<file path="src/rtl/if_fetch_if.sv">
// Instruction-memory request/response bus between the fetch stage and imem.
// A transfer happens in any cycle where imem_req_o and imem_ready_i are both high.
interface if_fetch_if;
  logic        imem_req_o;
  logic [31:0] imem_addr_o;
  logic        imem_ready_i;
  logic [31:0] imem_rdata_i;

  modport master (output imem_req_o, imem_addr_o, input  imem_ready_i, imem_rdata_i);
  modport slave  (input  imem_req_o, imem_addr_o, output imem_ready_i, imem_rdata_i);
endinterface

</file>
<file path="src/rtl/if_fetch.sv">
// Instruction fetch stage: one outstanding imem request, 1-entry skid buffer for
// downstream stalls, and a DISCARD state that drains a request squashed by a redirect.
module if_fetch #(
  parameter logic [31:0] RESET_PC = 32'h0000_0000
) (
  input  logic        clk,
  input  logic        reset,
  input  logic        stall_i,
  input  logic        redirect_i,
  input  logic [31:0] redirect_pc_i,
  if_fetch_if.master  imem,
  output logic [31:0] nextPC_IF,
  output logic [31:0] RD_IF,
  output logic        valid_IF
);

  typedef enum logic [1:0] {RUN, FULL, DISCARD} state_t;

  typedef struct packed {
    logic        full;
    logic [31:0] instr;
    logic [31:0] npc;
  } skid_t;

  state_t      state, state_nxt;
  skid_t       skid, skid_nxt;
  logic [31:0] pc, pc_nxt, req_addr, req_addr_nxt;
  logic [31:0] rd_nxt, npc_nxt, tgt;
  logic        vld_nxt, req, xfer;

  assign tgt = redirect_pc_i & ~32'h3;

  always_ff @(posedge clk) begin
    if (reset) state <= RUN;
    else       state <= state_nxt;
  end

  always_comb begin
    state_nxt    = state;
    pc_nxt       = pc;
    req_addr_nxt = req_addr;
    rd_nxt       = RD_IF;
    npc_nxt      = nextPC_IF;
    vld_nxt      = valid_IF;
    skid_nxt     = skid;

    // FULL re-issues in the same cycle the stall drops, so the skid slot refills
    // while its contents move to the output registers.
    case (state)
      RUN, DISCARD: req = 1'b1;
      FULL:         req = ~stall_i & ~redirect_i;
      default:      req = 1'b0;
    endcase
    xfer = req & imem.imem_ready_i;

    if (redirect_i) begin
      pc_nxt   = tgt;
      skid_nxt = '0;
      rd_nxt   = '0;
      npc_nxt  = '0;
      vld_nxt  = 1'b0;
      // A pending, unaccepted request must stay on the bus until accepted.
      if (!req || xfer) begin
        req_addr_nxt = tgt;
        state_nxt    = RUN;
      end else begin
        state_nxt    = DISCARD;
      end
    end else begin
      case (state)
        RUN: begin
          if (xfer) begin
            pc_nxt       = pc + 32'd4;
            req_addr_nxt = req_addr + 32'd4;
            if (stall_i) begin
              skid_nxt  = '{full: 1'b1, instr: imem.imem_rdata_i, npc: req_addr + 32'd4};
              state_nxt = FULL;
            end else begin
              rd_nxt  = imem.imem_rdata_i;
              npc_nxt = req_addr + 32'd4;
              vld_nxt = 1'b1;
            end
          end else if (!stall_i) begin
            vld_nxt = 1'b0;
          end
        end
        FULL: begin
          if (!stall_i) begin
            rd_nxt  = skid.instr;
            npc_nxt = skid.npc;
            vld_nxt = skid.full;
            if (xfer) begin
              pc_nxt       = pc + 32'd4;
              req_addr_nxt = req_addr + 32'd4;
              skid_nxt     = '{full: 1'b1, instr: imem.imem_rdata_i, npc: req_addr + 32'd4};
            end else begin
              skid_nxt  = '0;
              state_nxt = RUN;
            end
          end
        end
        DISCARD: begin
          if (!stall_i) vld_nxt = 1'b0;
          if (xfer) begin
            req_addr_nxt = pc;
            state_nxt    = RUN;
          end
        end
        default: state_nxt = RUN;
      endcase
    end

    imem.imem_req_o  = req;
    imem.imem_addr_o = req_addr;
  end

  always_ff @(posedge clk) begin
    if (reset) begin
      pc        <= RESET_PC;
      req_addr  <= RESET_PC;
      RD_IF     <= '0;
      nextPC_IF <= '0;
      valid_IF  <= 1'b0;
      skid      <= '0;
    end else begin
      pc        <= pc_nxt;
      req_addr  <= req_addr_nxt;
      RD_IF     <= rd_nxt;
      nextPC_IF <= npc_nxt;
      valid_IF  <= vld_nxt;
      skid      <= skid_nxt;
    end
  end

endmodule

</file>
<file path="src/flat_wrapper.sv">
// flat-port wrapper written by rule: the top's interface ports become plain ports
module if_fetch_flat 
#(
  parameter logic [31:0] RESET_PC = 32'h0000_0000
)
  (clk, reset, stall_i, redirect_i, redirect_pc_i, nextPC_IF, RD_IF, valid_IF, imem_imem_req_o, imem_imem_addr_o, imem_imem_ready_i, imem_imem_rdata_i);
  if_fetch_if imem_i ();
  input  logic clk;
  input  logic reset;
  input  logic stall_i;
  input  logic redirect_i;
  input  logic [31:0] redirect_pc_i;
  output logic [31:0] nextPC_IF;
  output logic [31:0] RD_IF;
  output logic valid_IF;
  output wire logic [$bits(imem_i.imem_req_o)-1:0] imem_imem_req_o;
  output wire logic [$bits(imem_i.imem_addr_o)-1:0] imem_imem_addr_o;
  input wire logic [$bits(imem_i.imem_ready_i)-1:0] imem_imem_ready_i;
  input wire logic [$bits(imem_i.imem_rdata_i)-1:0] imem_imem_rdata_i;
  assign imem_imem_req_o = imem_i.imem_req_o;
  assign imem_imem_addr_o = imem_i.imem_addr_o;
  assign imem_i.imem_ready_i = imem_imem_ready_i;
  assign imem_i.imem_rdata_i = imem_imem_rdata_i;
  if_fetch #(.RESET_PC(RESET_PC)) u_core (.clk(clk), .reset(reset), .stall_i(stall_i), .redirect_i(redirect_i), .redirect_pc_i(redirect_pc_i), .imem(imem_i), .nextPC_IF(nextPC_IF), .RD_IF(RD_IF), .valid_IF(valid_IF));
endmodule
</file>
<file path="config.mk">
export PLATFORM = asap7
export DESIGN_NAME = if_fetch_flat
export DESIGN_NICKNAME = d
export VERILOG_FILES = /design/src/rtl/if_fetch_if.sv /design/src/rtl/if_fetch.sv /design/src/flat_wrapper.sv
export SDC_FILE = /design/constraint.sdc
export NUM_CORES = 1
export LEC_CHECK = 0
export BUFFER_PORTS_ARGS = -buffer_cell BUFx2_ASAP7_75t_R
export CORE_ASPECT_RATIO = 1.5
export CORE_MARGIN = 1.2
export CORE_UTILIZATION = 28
export CORNER = TC
export DETAILED_ROUTE_END_ITERATION = 10
export GPL_TIMING_DRIVEN = 0
export PLACE_DENSITY_LB_ADDON = 0.3
export SLEW_MARGIN = 5
export SYNTH_ARGS = -nofsm -noshare
export SYNTH_HDL_FRONTEND = slang
export SYNTH_SLANG_ARGS = --single-unit
</file>
<file path="constraint.sdc">
# times in ps, capacitances in fF
create_clock -name clk -period 375 [get_ports clk]
set_input_delay 37.5 -clock clk [delete_from_list [all_inputs] [get_ports clk]]
set_output_delay 37.5 -clock clk [all_outputs]
set_load 1 [all_outputs]
</file>
==> results.sh, run 1 <==
export IMPL_status="finished clean"
export IMPL_cts_buffer_depth=2
export IMPL_holdPathStages=4
export IMPL_worstPathRequired_ps=440
export IMPL_p_leak_nw=160
export IMPL_start_util_pct=28.5
export IMPL_setup_tns_ps=0
export IMPL_yosys_warnings=1
export IMPL_synth_seq_area_share_pct=35.5
export IMPL_timing_max_cap_violations=0
export IMPL_m3_length_um=2430
export IMPL_r2r_end="u_core.skid[40]"
export IMPL_syn_to_final_growth_pct=20.5
export IMPL_grt_pass1_wl_um=6740
export IMPL_drt_first_pass_iters=4
export IMPL_drtAntennaViolNets=0
export IMPL_ys_flop_type="DFFHQNx1"
export IMPL_crit_top_cell="BUFx2"
export IMPL_ioPinCount=167
export IMPL_cp_data_arrival_time_ps=406
export IMPL_wl_m4_um=329
export IMPL_core_area_um2=542
export IMPL_syn_area_um2=154
export IMPL_rrSetupSlack_ps=34
export IMPL_crit_path_max_incr_delay_ps=63
export IMPL_cts_buffers=17
export IMPL_netlist_instances=1219
export IMPL_cts_sink_count=188
export IMPL_period_share_pct=91.0
export IMPL_path_max_fanout=10
export IMPL_hpwl_um=3690
export IMPL_fin_worst_skew_ps=7.52
export IMPL_die_h_um=31.2
export IMPL_drt_iter0_drc=184
export IMPL_gp_congestion=0.599
export IMPL_hold_worst_slack_ps=0.190
export IMPL_routed_wl_um=4620
export IMPL_pre_cts_ws_ps=33.4
export IMPL_post_cts_setup_buffer_count=0
export IMPL_grt_max_degree=21
export IMPL_rsz0062_at_grt="false"
export IMPL_fmax_mhz=2930
export IMPL_clock_latency_ps=82
export IMPL_hold_violations=0
export IMPL_n_antenna_cell=0
export IMPL_fill_cells=2576
export IMPL_reg2reg_from="u_core.state[0]"
export IMPL_slew_headroom_pct=69.4
export IMPL_clk_pin_slew_ps=16
export IMPL_critical_path_class="flop to flop"
export IMPL_grt_pass1_vias=11554
export IMPL_hold_start="redirect_pc_i[7]"
export IMPL_clockRootBuffer="BUFx8"
export IMPL_cp_slowest_cell="DFFHQNx1"
export IMPL_htree_levels=4
export IMPL_rr_worst_depth=8
export IMPL_cts_tree="built"
export IMPL_via_per_inst=7.39
export IMPL_yosysUniqueCellTypes=41
export IMPL_die_area_um2=672
export IMPL_dr_total_vias=12458
export IMPL_cts_hold_fix_buffers=62
export IMPL_hold_path_endpoint="u_core.pc[7]"
export IMPL_setup_slack_ps=33.9
export IMPL_end_kind="flop"
export IMPL_async_flop_share_pct=0
export IMPL_synth_seq_cells=188
export IMPL_finalSetupViolCount=0
export IMPL_cts_resized=0
export IMPL_slew_viol_final=0
export IMPL_rows=105
export IMPL_drc=0
export IMPL_die_w_um=21.6
export IMPL_power_density_nw_per_um2=8300
export IMPL_worst_pin_slew_ps=98.0
export IMPL_syn_area_per_cell_um2=0.127
export IMPL_period_needed_ps=341
export IMPL_drive_gt1_share_pct=41.6
export IMPL_cp_start_kind="flop"
export IMPL_vdd_ir_drop_max_uv=3660
export IMPL_m2_length_um=1710
export IMPL_hold_class="input port to flop"
export IMPL_placement_io_buffers=157
export IMPL_grt_overflow=0
export IMPL_final_nets=1532
export IMPL_grt_usage_pct=8.16
export IMPL_crit_chain="BUFx2 -> NOR2x1 -> OA21x2 -> BUFx2 -> BUFx2 -> BUFx2 -> NOR2x1 -> OA21x2"
export IMPL_wl_per_cell_um=2.74
-- logic make-up (layout without fill, tap and decap cells) --
logic type,Yosys count,after routing,synth area share [%]
AOI/OAI and AO/OA,390,390,30.8
and+or+nand+nor,380,380,22.8
buffers and inverters,243,497,9.12
DFF,188,188,35.5
xor gates and xnor gates,16,16,1.67
adders and majority gates,1,1,0.0850
other,1,4,0.0283
-- state kept, by name, summed over array words and instances, names as in the netlist --
register and cells:
u_core.RD_IF 32, u_core.pc 30, u_core.skid 63, u_core.nextPC_IF 30, u_core.valid_IF 1, u_core.state 2
u_core.imem.imem_addr_o 30
-- power breakdown --
part / leakage (nW) / internal (mW) / total [mW] / switching [mW]
logic: 107 / 0.117 / 0.254 / 0.137
clock network: 11.0 / 0.335 / 0.637 / 0.301
registers: 41.8 / 0.627 / 0.653 / 0.0258
total: 160 / 1.08 / 1.54 / 0.464
-- routing by layer --
metal	up-vias	global-route usage, %	part of all wire (%)
M7	-	0	0
M6	0	0	0
M5	0	2.32	3.3
M4	102	1.88	7.1
M3	665	18.2	53
M2	6895	16.9	37
M1	4796	-	-
-- worst max-delay path by stage --
| stage | depth (start not counted) | endpoint | slack [ps] | from |
|---|---|---|---|---|
| finish | 8 | u_core.skid[40] | 34 | u_core.state[0] |
| CTS | 8 | u_core.skid[14] | 33 | u_core.state[0] |
| global placement | 8 | u_core.skid[62] | 37 | u_core.state[0] |
| detailed placement | 8 | u_core.skid[56] | 33 | u_core.state[0] |
| global route | 8 | u_core.skid[26] | 19 | u_core.state[0] |
| floorplan | 7 | u_core.pc[30] | 62 | u_core.pc[2] |
-- per-stage QoR --
stage | std cells | cell area [um2] | total power, mW | util (%)
after global routing | 1686 | 186 | 1.58 | 34.3
after detailed placement | 1589 | 172 | 0.916 | 31.8
final | 1686 | 186 | 1.54 | 34.3
after floorplan | 1222 | 155 | 0.846 | -
after CTS | 1683 | 186 | 1.55 | 34.3
after global placement | 1589 | 172 | 0.915 | 31.8
-- worst max-delay path: cells and delay by family (launching register included) --
| kind | cells | cell delay [ps] |
|---|---|---|
| buffers and inverters | 4 | 161 |
| DFF | 1 | 63 |
| AOI/OAI and AO/OA | 2 | 52 |
| and+or+nand+nor | 2 | 41 |
-- synthesized netlist by cell type (2+ instances only) --
master    count  area, um2
DFFHQNx1    188       54.8
INVx1       131       5.73
OA21x2      107       10.9
BUFx2       105       7.65
NOR2x1       80       7.00
AND3x1       79       6.91
NAND2x1      76       6.65
OA211x2      69       8.05
AO21x1       53       4.64
OR3x1        45       3.94
AOI211x1     41       7.17
OAI21x1      35       4.08
OR4x1        22       2.25
AO32x1       20       2.33
OR2x2        20       1.75
AND2x2       17       1.49
AOI21x1      17       1.98
OR5x1        15       1.75
XNOR2x2      14       2.25
AOI221x1     12       2.45
AO221x1      11       1.60
NOR3x1       11       1.76
AND4x1        8      0.816
AO222x2       7       1.22
AND5x1        5      0.583
AO31x2        5       1.17
BUFx3         5      0.437
AO22x1        3      0.394
AO33x2        3      0.437
AOI22x1       2      0.292
OA31x2        2      0.437
OAI22x1       2      0.292
-- layout by cell type (no fill, tap or decap), types with 2 or more instances in the layout --
cell type / synthesis / final
AND4x1: 8 / 8
AND5x1: 5 / 5
OR2x2: 20 / 20
DFFHQNx1: 188 / 188
INVx5: 0 / 4
AOI211x1: 41 / 41
OR5x1: 15 / 15
CKINVDCx5p33: 0 / 3
AOI21x1: 17 / 17
AND3x1: 79 / 79
XNOR2x2: 14 / 14
AOI22x1: 2 / 2
AO222x2: 7 / 7
OR3x1: 45 / 45
AO31x2: 5 / 5
OR4x1: 22 / 22
NOR3x1: 11 / 11
AO32x1: 20 / 20
OAI21x1: 35 / 35
BUFx3: 5 / 5
AO33x2: 3 / 3
OA21x2: 107 / 107
BUFx16f: 0 / 16
OAI22x1: 2 / 2
AO221x1: 11 / 11
CKINVDCx8: 0 / 4
INVx1: 131 / 131
OA211x2: 69 / 69
OA31x2: 2 / 2
AO21x1: 53 / 53
BUFx2: 105 / 327
CKINVDCx6p67: 0 / 2
TIELOx1: 1 / 4
AND2x2: 17 / 17
NAND2x1: 76 / 76
AO22x1: 3 / 3
AOI221x1: 12 / 12
NOR2x1: 80 / 80
-- layout make-up --
cell class | count | area, um2 | area share [%]
multi-input cells | 787 | 85.5 | 46.0
flip-flops and latches | 188 | 54.8 | 29.5
repair buffers | 222 | 16.2 | 8.70
plain buffers | 112 | 8.35 | 4.49
well taps | 210 | 6.12 | 3.29
inverters | 131 | 5.73 | 3.08
clock buffers | 17 | 5.31 | 2.85
clock inverters | 15 | 3.85 | 2.07
tie cells | 4 | 0.175 | 0.0941
No activity file was read; power rests on OpenSTA's default activity.
==> run 2: changes to the inputs <==
==> constraint.sdc (replaced) <==
# times in ps, capacitances in fF
create_clock -name clk -period 375 [get_ports clk]
set_input_delay 112.5 -clock clk [delete_from_list [all_inputs] [get_ports clk]]
set_output_delay 112.5 -clock clk [all_outputs]
set_load 1 [all_outputs]
==> run 2 against run 1 <==
  * Sequential share of layout area rose by 0.77 points
  * Combinational power is 4% lower
  * Count of clock-buffer cells in the layout unchanged
  * Sequential cell count unchanged
  * Routed wire length decreased by 0.35%
  * Final cell count down 3.9%
  * Design area fell by 2.5%
  * Register-to-register slack about the same
  * Critical endpoint is now imem_imem_req_o
  * Highest routed layer unchanged
==> results.sh, run 2 (synthesized netlist as in run 1, its figures left out) <==
export IMPL_slew_headroom_pct=69.5
export IMPL_drive_gt1_share_pct=38.9
export IMPL_r2r_end="u_core.skid[16]"
export IMPL_layout_commonest_cell="BUFx2"
export IMPL_critical_path_class="input port to output port"
export IMPL_wl_per_cell_um=2.84
export IMPL_m3_length_um=2390
export IMPL_finalSetupViolCount=0
export IMPL_drt_first_pass_iters=5
export IMPL_hold_violations=0
export IMPL_drtAntennaViolNets=0
export IMPL_cp_data_arrival_time_ps=247
export IMPL_hpwl_um=3690
export IMPL_power_density_nw_per_um2=8460
export IMPL_wl_m4_um=334
export IMPL_n_antenna_cell=0
export IMPL_worst_pin_slew_ps=97.7
export IMPL_p_total_mw=1.53
export IMPL_period_needed_ps=359
export IMPL_cts_resized=0
export IMPL_ioPinCount=167
export IMPL_largest_register="u_core.skid"
export IMPL_hold_start="redirect_pc_i[3]"
export IMPL_hold_worst_slack_ps=56.0
export IMPL_cts_hold_fix_buffers=0
export IMPL_fmax_mhz=2780
export IMPL_clock_latency_ps=82
export IMPL_post_cts_setup_buffer_count=0
export IMPL_grt_max_degree=21
export IMPL_cts_buffers=17
export IMPL_clockRootBuffer="BUFx8"
export IMPL_status="finished clean"
export IMPL_die_area_um2=672
export IMPL_rsz0062_at_grt="false"
export IMPL_vdd_ir_drop_max_uv=3660
export IMPL_p_leak_nw=155
export IMPL_rrSetupSlack_ps=33
export IMPL_period_share_pct=95.9
export IMPL_timing_max_cap_violations=0
export IMPL_cts_tree="built"
export IMPL_grt_pass1_wl_um=6690
export IMPL_placement_io_buffers=157
export IMPL_cts_buffer_depth=2
export IMPL_via_per_inst=7.50
export IMPL_mostFrequentLayoutCells="BUFx2, DFFHQNx1, INVx1, OA21x2, NOR2x1"
export IMPL_path_max_fanout=9
export IMPL_grt_overflow=0
export IMPL_fin_worst_skew_ps=7.82
export IMPL_core_area_um2=542
export IMPL_htree_levels=4
export IMPL_worstPathRequired_ps=263
export IMPL_final_nets=1467
export IMPL_slew_viol_final=0
export IMPL_rows=105
export IMPL_drt_iter0_drc=160
export IMPL_end_kind="output port"
export IMPL_reg2reg_from="u_core.state[0]"
export IMPL_rr_worst_depth=8
export IMPL_dr_total_vias=12155
export IMPL_largest_reg_flops=63
export IMPL_grt_usage_pct=8.13
export IMPL_reg_top3="u_core.skid (63), u_core.RD_IF (32)"
export IMPL_holdPathStages=3
export IMPL_die_h_um=31.2
export IMPL_cp_start_kind="input port"
export IMPL_cts_sink_count=188
export IMPL_syn_to_final_growth_pct=17.4
export IMPL_start_util_pct=28.5
export IMPL_hold_path_endpoint="u_core.pc[3]"
export IMPL_clk_pin_slew_ps=17
export IMPL_grt_pass1_vias=11297
export IMPL_drc=0
export IMPL_gp_congestion=0.599
export IMPL_hold_class="input port to flop"
export IMPL_m2_length_um=1700
export IMPL_routed_wl_um=4600
export IMPL_fill_cells=2561
export IMPL_die_w_um=21.6
[run 2: worst max-delay path by stage]
stage | from | slack, ps | cells past startpoint | endpoint
5_1_grt | redirect_i | 11 | 4 | imem_imem_req_o
4_1_cts | redirect_i | 17 | 4 | imem_imem_req_o
3_5_place_dp | redirect_i | -29 | 8 | u_core.skid[26]
2_1_floorplan | redirect_i | 29 | 8 | u_core.skid[26]
6_report | redirect_i | 16 | 4 | imem_imem_req_o
3_3_place_gp | redirect_i | -30 | 8 | u_core.skid[26]
[run 2: where the power goes]
| group | internal (mW) | switching (mW) |
|---|---|---|
| Sequential | 0.627 | 0.0258 |
| Combinational | 0.109 | 0.134 |
| Clock | 0.335 | 0.302 |
| Total | 1.07 | 0.461 |
[run 2: cell type report]
type,instances,area (um2),share of cell area (%)
clock buffer,17,5.31,2.93
tie,4,0.175,0.0965
multi-input combinational,787,85.5,47.2
inverter,131,5.73,3.16
tap,210,6.12,3.38
buffer,112,8.35,4.61
timing repair buffer,157,11.4,6.31
clock inverter,15,3.85,2.12
sequential,188,54.8,30.2
[run 2: routing by layer]
metal	vias up	track usage, %	share of wire [%]
M7	-	0	0
M3	638	17.9	52
M1	4666	-	-
M4	105	2.01	7.3
M2	6746	16.8	37
M6	0	0	0
M5	0	2.51	3.7
[run 2: per-stage QoR]
stage	std cells	util, %	setup TNS [ps]	worst slack (ps)	area (um2)
after floorplan	1222	-	0	28.9	155
after global placement	1589	31.8	-1359	-30.2	172
after detailed placement	1589	31.8	-1255	-29.0	172
after CTS	1621	33.5	0	16.6	181
after global routing	1621	33.5	0	11.2	181
final	1621	33.5	0	15.5	181
[run 2: worst max-delay path, stage by stage]
cell	delay, ps
BUFx2	27
INVx1	48
AO31x2	34
BUFx2	21
==> run 3: changes to the inputs <==
Settings changed: ABC_AREA set to 1.
==> run 3 against run 2 <==
  * Clock power rose by 3%
  * Non-clock buffer count decreased by 21
  * Global-route usage decreased by 0.77 points
  * Largest power group unchanged
  * Total power is 7.0% higher
  * Routed wire length is 4.8% lower
  * Hold slack barely moved
  * Critical endpoint unchanged
  * Register-to-register slack gained 18 ps
  * Fmax is 0.84% higher
  * Combinational power rose by 31%
  * Final cell count rose by 11%
==> results.sh, run 3 <==
export IMPL_syn_area_per_cell_um2=0.121
export IMPL_drt_first_pass_iters=4
export IMPL_finalSetupViolCount=0
export IMPL_setup_tns_ps=0
export IMPL_grt_usage_pct=7.36
export IMPL_grt_pass1_wl_um=6590
export IMPL_worst_pin_slew_ps=99.7
export IMPL_rsz0062_at_grt="false"
export IMPL_die_h_um=32.3
export IMPL_period_share_pct=95.1
export IMPL_grt_max_degree=19
export IMPL_start_util_pct=28.4
export IMPL_status="finished clean"
export IMPL_clock_latency_ps=83
export IMPL_cts_buffer_depth=2
export IMPL_ioPinCount=167
export IMPL_dr_total_vias=11986
export IMPL_grt_overflow=0
export IMPL_cts_sink_count=188
export IMPL_cts_buffers=17
export IMPL_power_density_nw_per_um2=8450
export IMPL_synthTopCellsByArea="DFFHQNx1, AOI21x1, NAND2x1"
export IMPL_synth_seq_area_share_pct=32.7
export IMPL_yosys_warnings=1
export IMPL_p_leak_nw=161
export IMPL_largest_register="u_core.skid"
export IMPL_cp_start_kind="flop"
export IMPL_hpwl_um=3650
export IMPL_mostFrequentLayoutCells="BUFx2, NAND2x1, DFFHQNx1, AOI21x1, INVx1"
export IMPL_hold_worst_slack_ps=56.0
export IMPL_slew_viol_final=0
export IMPL_yosysUniqueCellTypes=33
export IMPL_period_needed_ps=356
export IMPL_die_area_um2=723
export IMPL_rr_worst_depth=8
export IMPL_end_kind="output port"
export IMPL_syn_to_final_growth_pct=15.9
export IMPL_fill_cells=2847
export IMPL_holdPathStages=3
export IMPL_largest_reg_flops=63
export IMPL_async_flop_share_pct=0
export IMPL_drive_gt1_share_pct=32.0
export IMPL_cp_data_arrival_time_ps=244
export IMPL_core_area_um2=590
export IMPL_fin_worst_skew_ps=7.16
export IMPL_drtAntennaViolNets=0
export IMPL_n_antenna_cell=0
export IMPL_via_per_inst=6.66
export IMPL_htree_levels=4
export IMPL_synth_most_common_cell="NAND2x1"
export IMPL_drt_iter0_drc=144
export IMPL_rows=110
export IMPL_wl_m4_um=291
export IMPL_cts_tree="built"
export IMPL_yosysTopAreaCell="DFFHQNx1"
export IMPL_wl_per_cell_um=2.43
export IMPL_m2_length_um=1720
export IMPL_post_cts_setup_buffer_count=1
export IMPL_cts_resized=0
export IMPL_clk_pin_slew_ps=16
export IMPL_vdd_ir_drop_max_uv=3980
export IMPL_synth_seq_cells=188
export IMPL_reg_top3="u_core.skid (63), u_core.RD_IF (32)"
export IMPL_critical_path_class="flop to output port"
export IMPL_cts_hold_fix_buffers=0
export IMPL_grt_pass1_vias=11518
export IMPL_final_nets=1637
export IMPL_hold_class="input port to flop"
export IMPL_synth_top_area_share_pct=32.7
export IMPL_netlist_instances=1384
export IMPL_timing_max_cap_violations=0
export IMPL_final_core_util_pct=32.9
export IMPL_m3_length_um=2290
export IMPL_die_w_um=22.4
export IMPL_synth_common_cells="NAND2x1, DFFHQNx1, AOI21x1"
export IMPL_rrSetupSlack_ps=51
export IMPL_slew_headroom_pct=68.8
export IMPL_gp_congestion=0.559
export IMPL_routed_wl_um=4380
export IMPL_worstPathRequired_ps=263
export IMPL_p_total_mw=1.64
export IMPL_placement_io_buffers=160
export IMPL_ys_flop_type="DFFHQNx1"
export IMPL_layout_commonest_cell="BUFx2"
export IMPL_path_max_fanout=5
export IMPL_syn_area_um2=167
export IMPL_hold_violations=0
export IMPL_drc=0
export IMPL_clockRootBuffer="BUFx8"
export IMPL_fmax_mhz=2810
## run 3: metal layers
| layer | share of wire (%) | global-route usage (%) |
|---|---|---|
| M7 | 0 | 0 |
| M6 | 0 | 0 |
| M5 | 1.8 | 1.50 |
| M4 | 6.6 | 1.76 |
| M3 | 52 | 16.2 |
| M2 | 39 | 15.9 |
## run 3: where the power goes
| group | total [mW] | switching [mW] | internal, mW |
|---|---|---|---|
| sequential | 0.667 | 0.0303 | 0.636 |
| combinational | 0.319 | 0.191 | 0.128 |
| clock | 0.654 | 0.282 | 0.372 |
| total | 1.64 | 0.503 | 1.14 |
## run 3: layout make-up
cell class              instances  area, um2  area share (%)
well taps                     220       6.42            3.31
tie cells                       4      0.175          0.0902
plain buffers                  86       7.01            3.62
clock buffers                  21       6.18            3.19
multi-input cells             939       98.1            50.5
flip-flops and latches        188       54.8            28.3
clock inverters                11       2.00            1.03
inverters                     170       7.49            3.86
repair buffers                162       11.8            6.10
## run 3: through the flow
step           worst slack (ps)  area (um2)  instances
6_report                   18.5         194       1801
5_1_grt                    10.1         194       1801
4_1_cts                    4.51         194       1800
3_5_place_dp              -12.6         186       1767
3_3_place_gp              -12.1         186       1767
2_1_floorplan              54.4         168       1387
## run 3: path summary, 6_finish.rpt
kind / startpoint / to
max: u_core.state[1] / imem_imem_req_o
min: imem_imem_rdata_i[19] / u_core.skid[51]
max reg2reg: u_core.state[1] / u_core.nextPC_IF[31]
min reg2reg: u_core.RD_IF[15] / u_core.RD_IF[15]
## run 3: logic make-up (layout without fill, tap and decap cells)
group | count (synthesis) | after routing | synth area share, %
AOI/OAI and AO/OA | 432 | 432 | 29.6
xor gates and xnor gates | 25 | 25 | 2.39
buffers and inverters | 256 | 450 | 8.66
DFF | 188 | 188 | 32.7
other | 1 | 4 | 0.0261
and+or+nand+nor | 482 | 482 | 26.6
## run 3: critical path, cell delays in order, from the launching register on
cell and delay [ps]:
DFFHQNx1 60, INVx3 20, NOR2x2 13, AO21x1 23
BUFx3 23, BUFx2 22
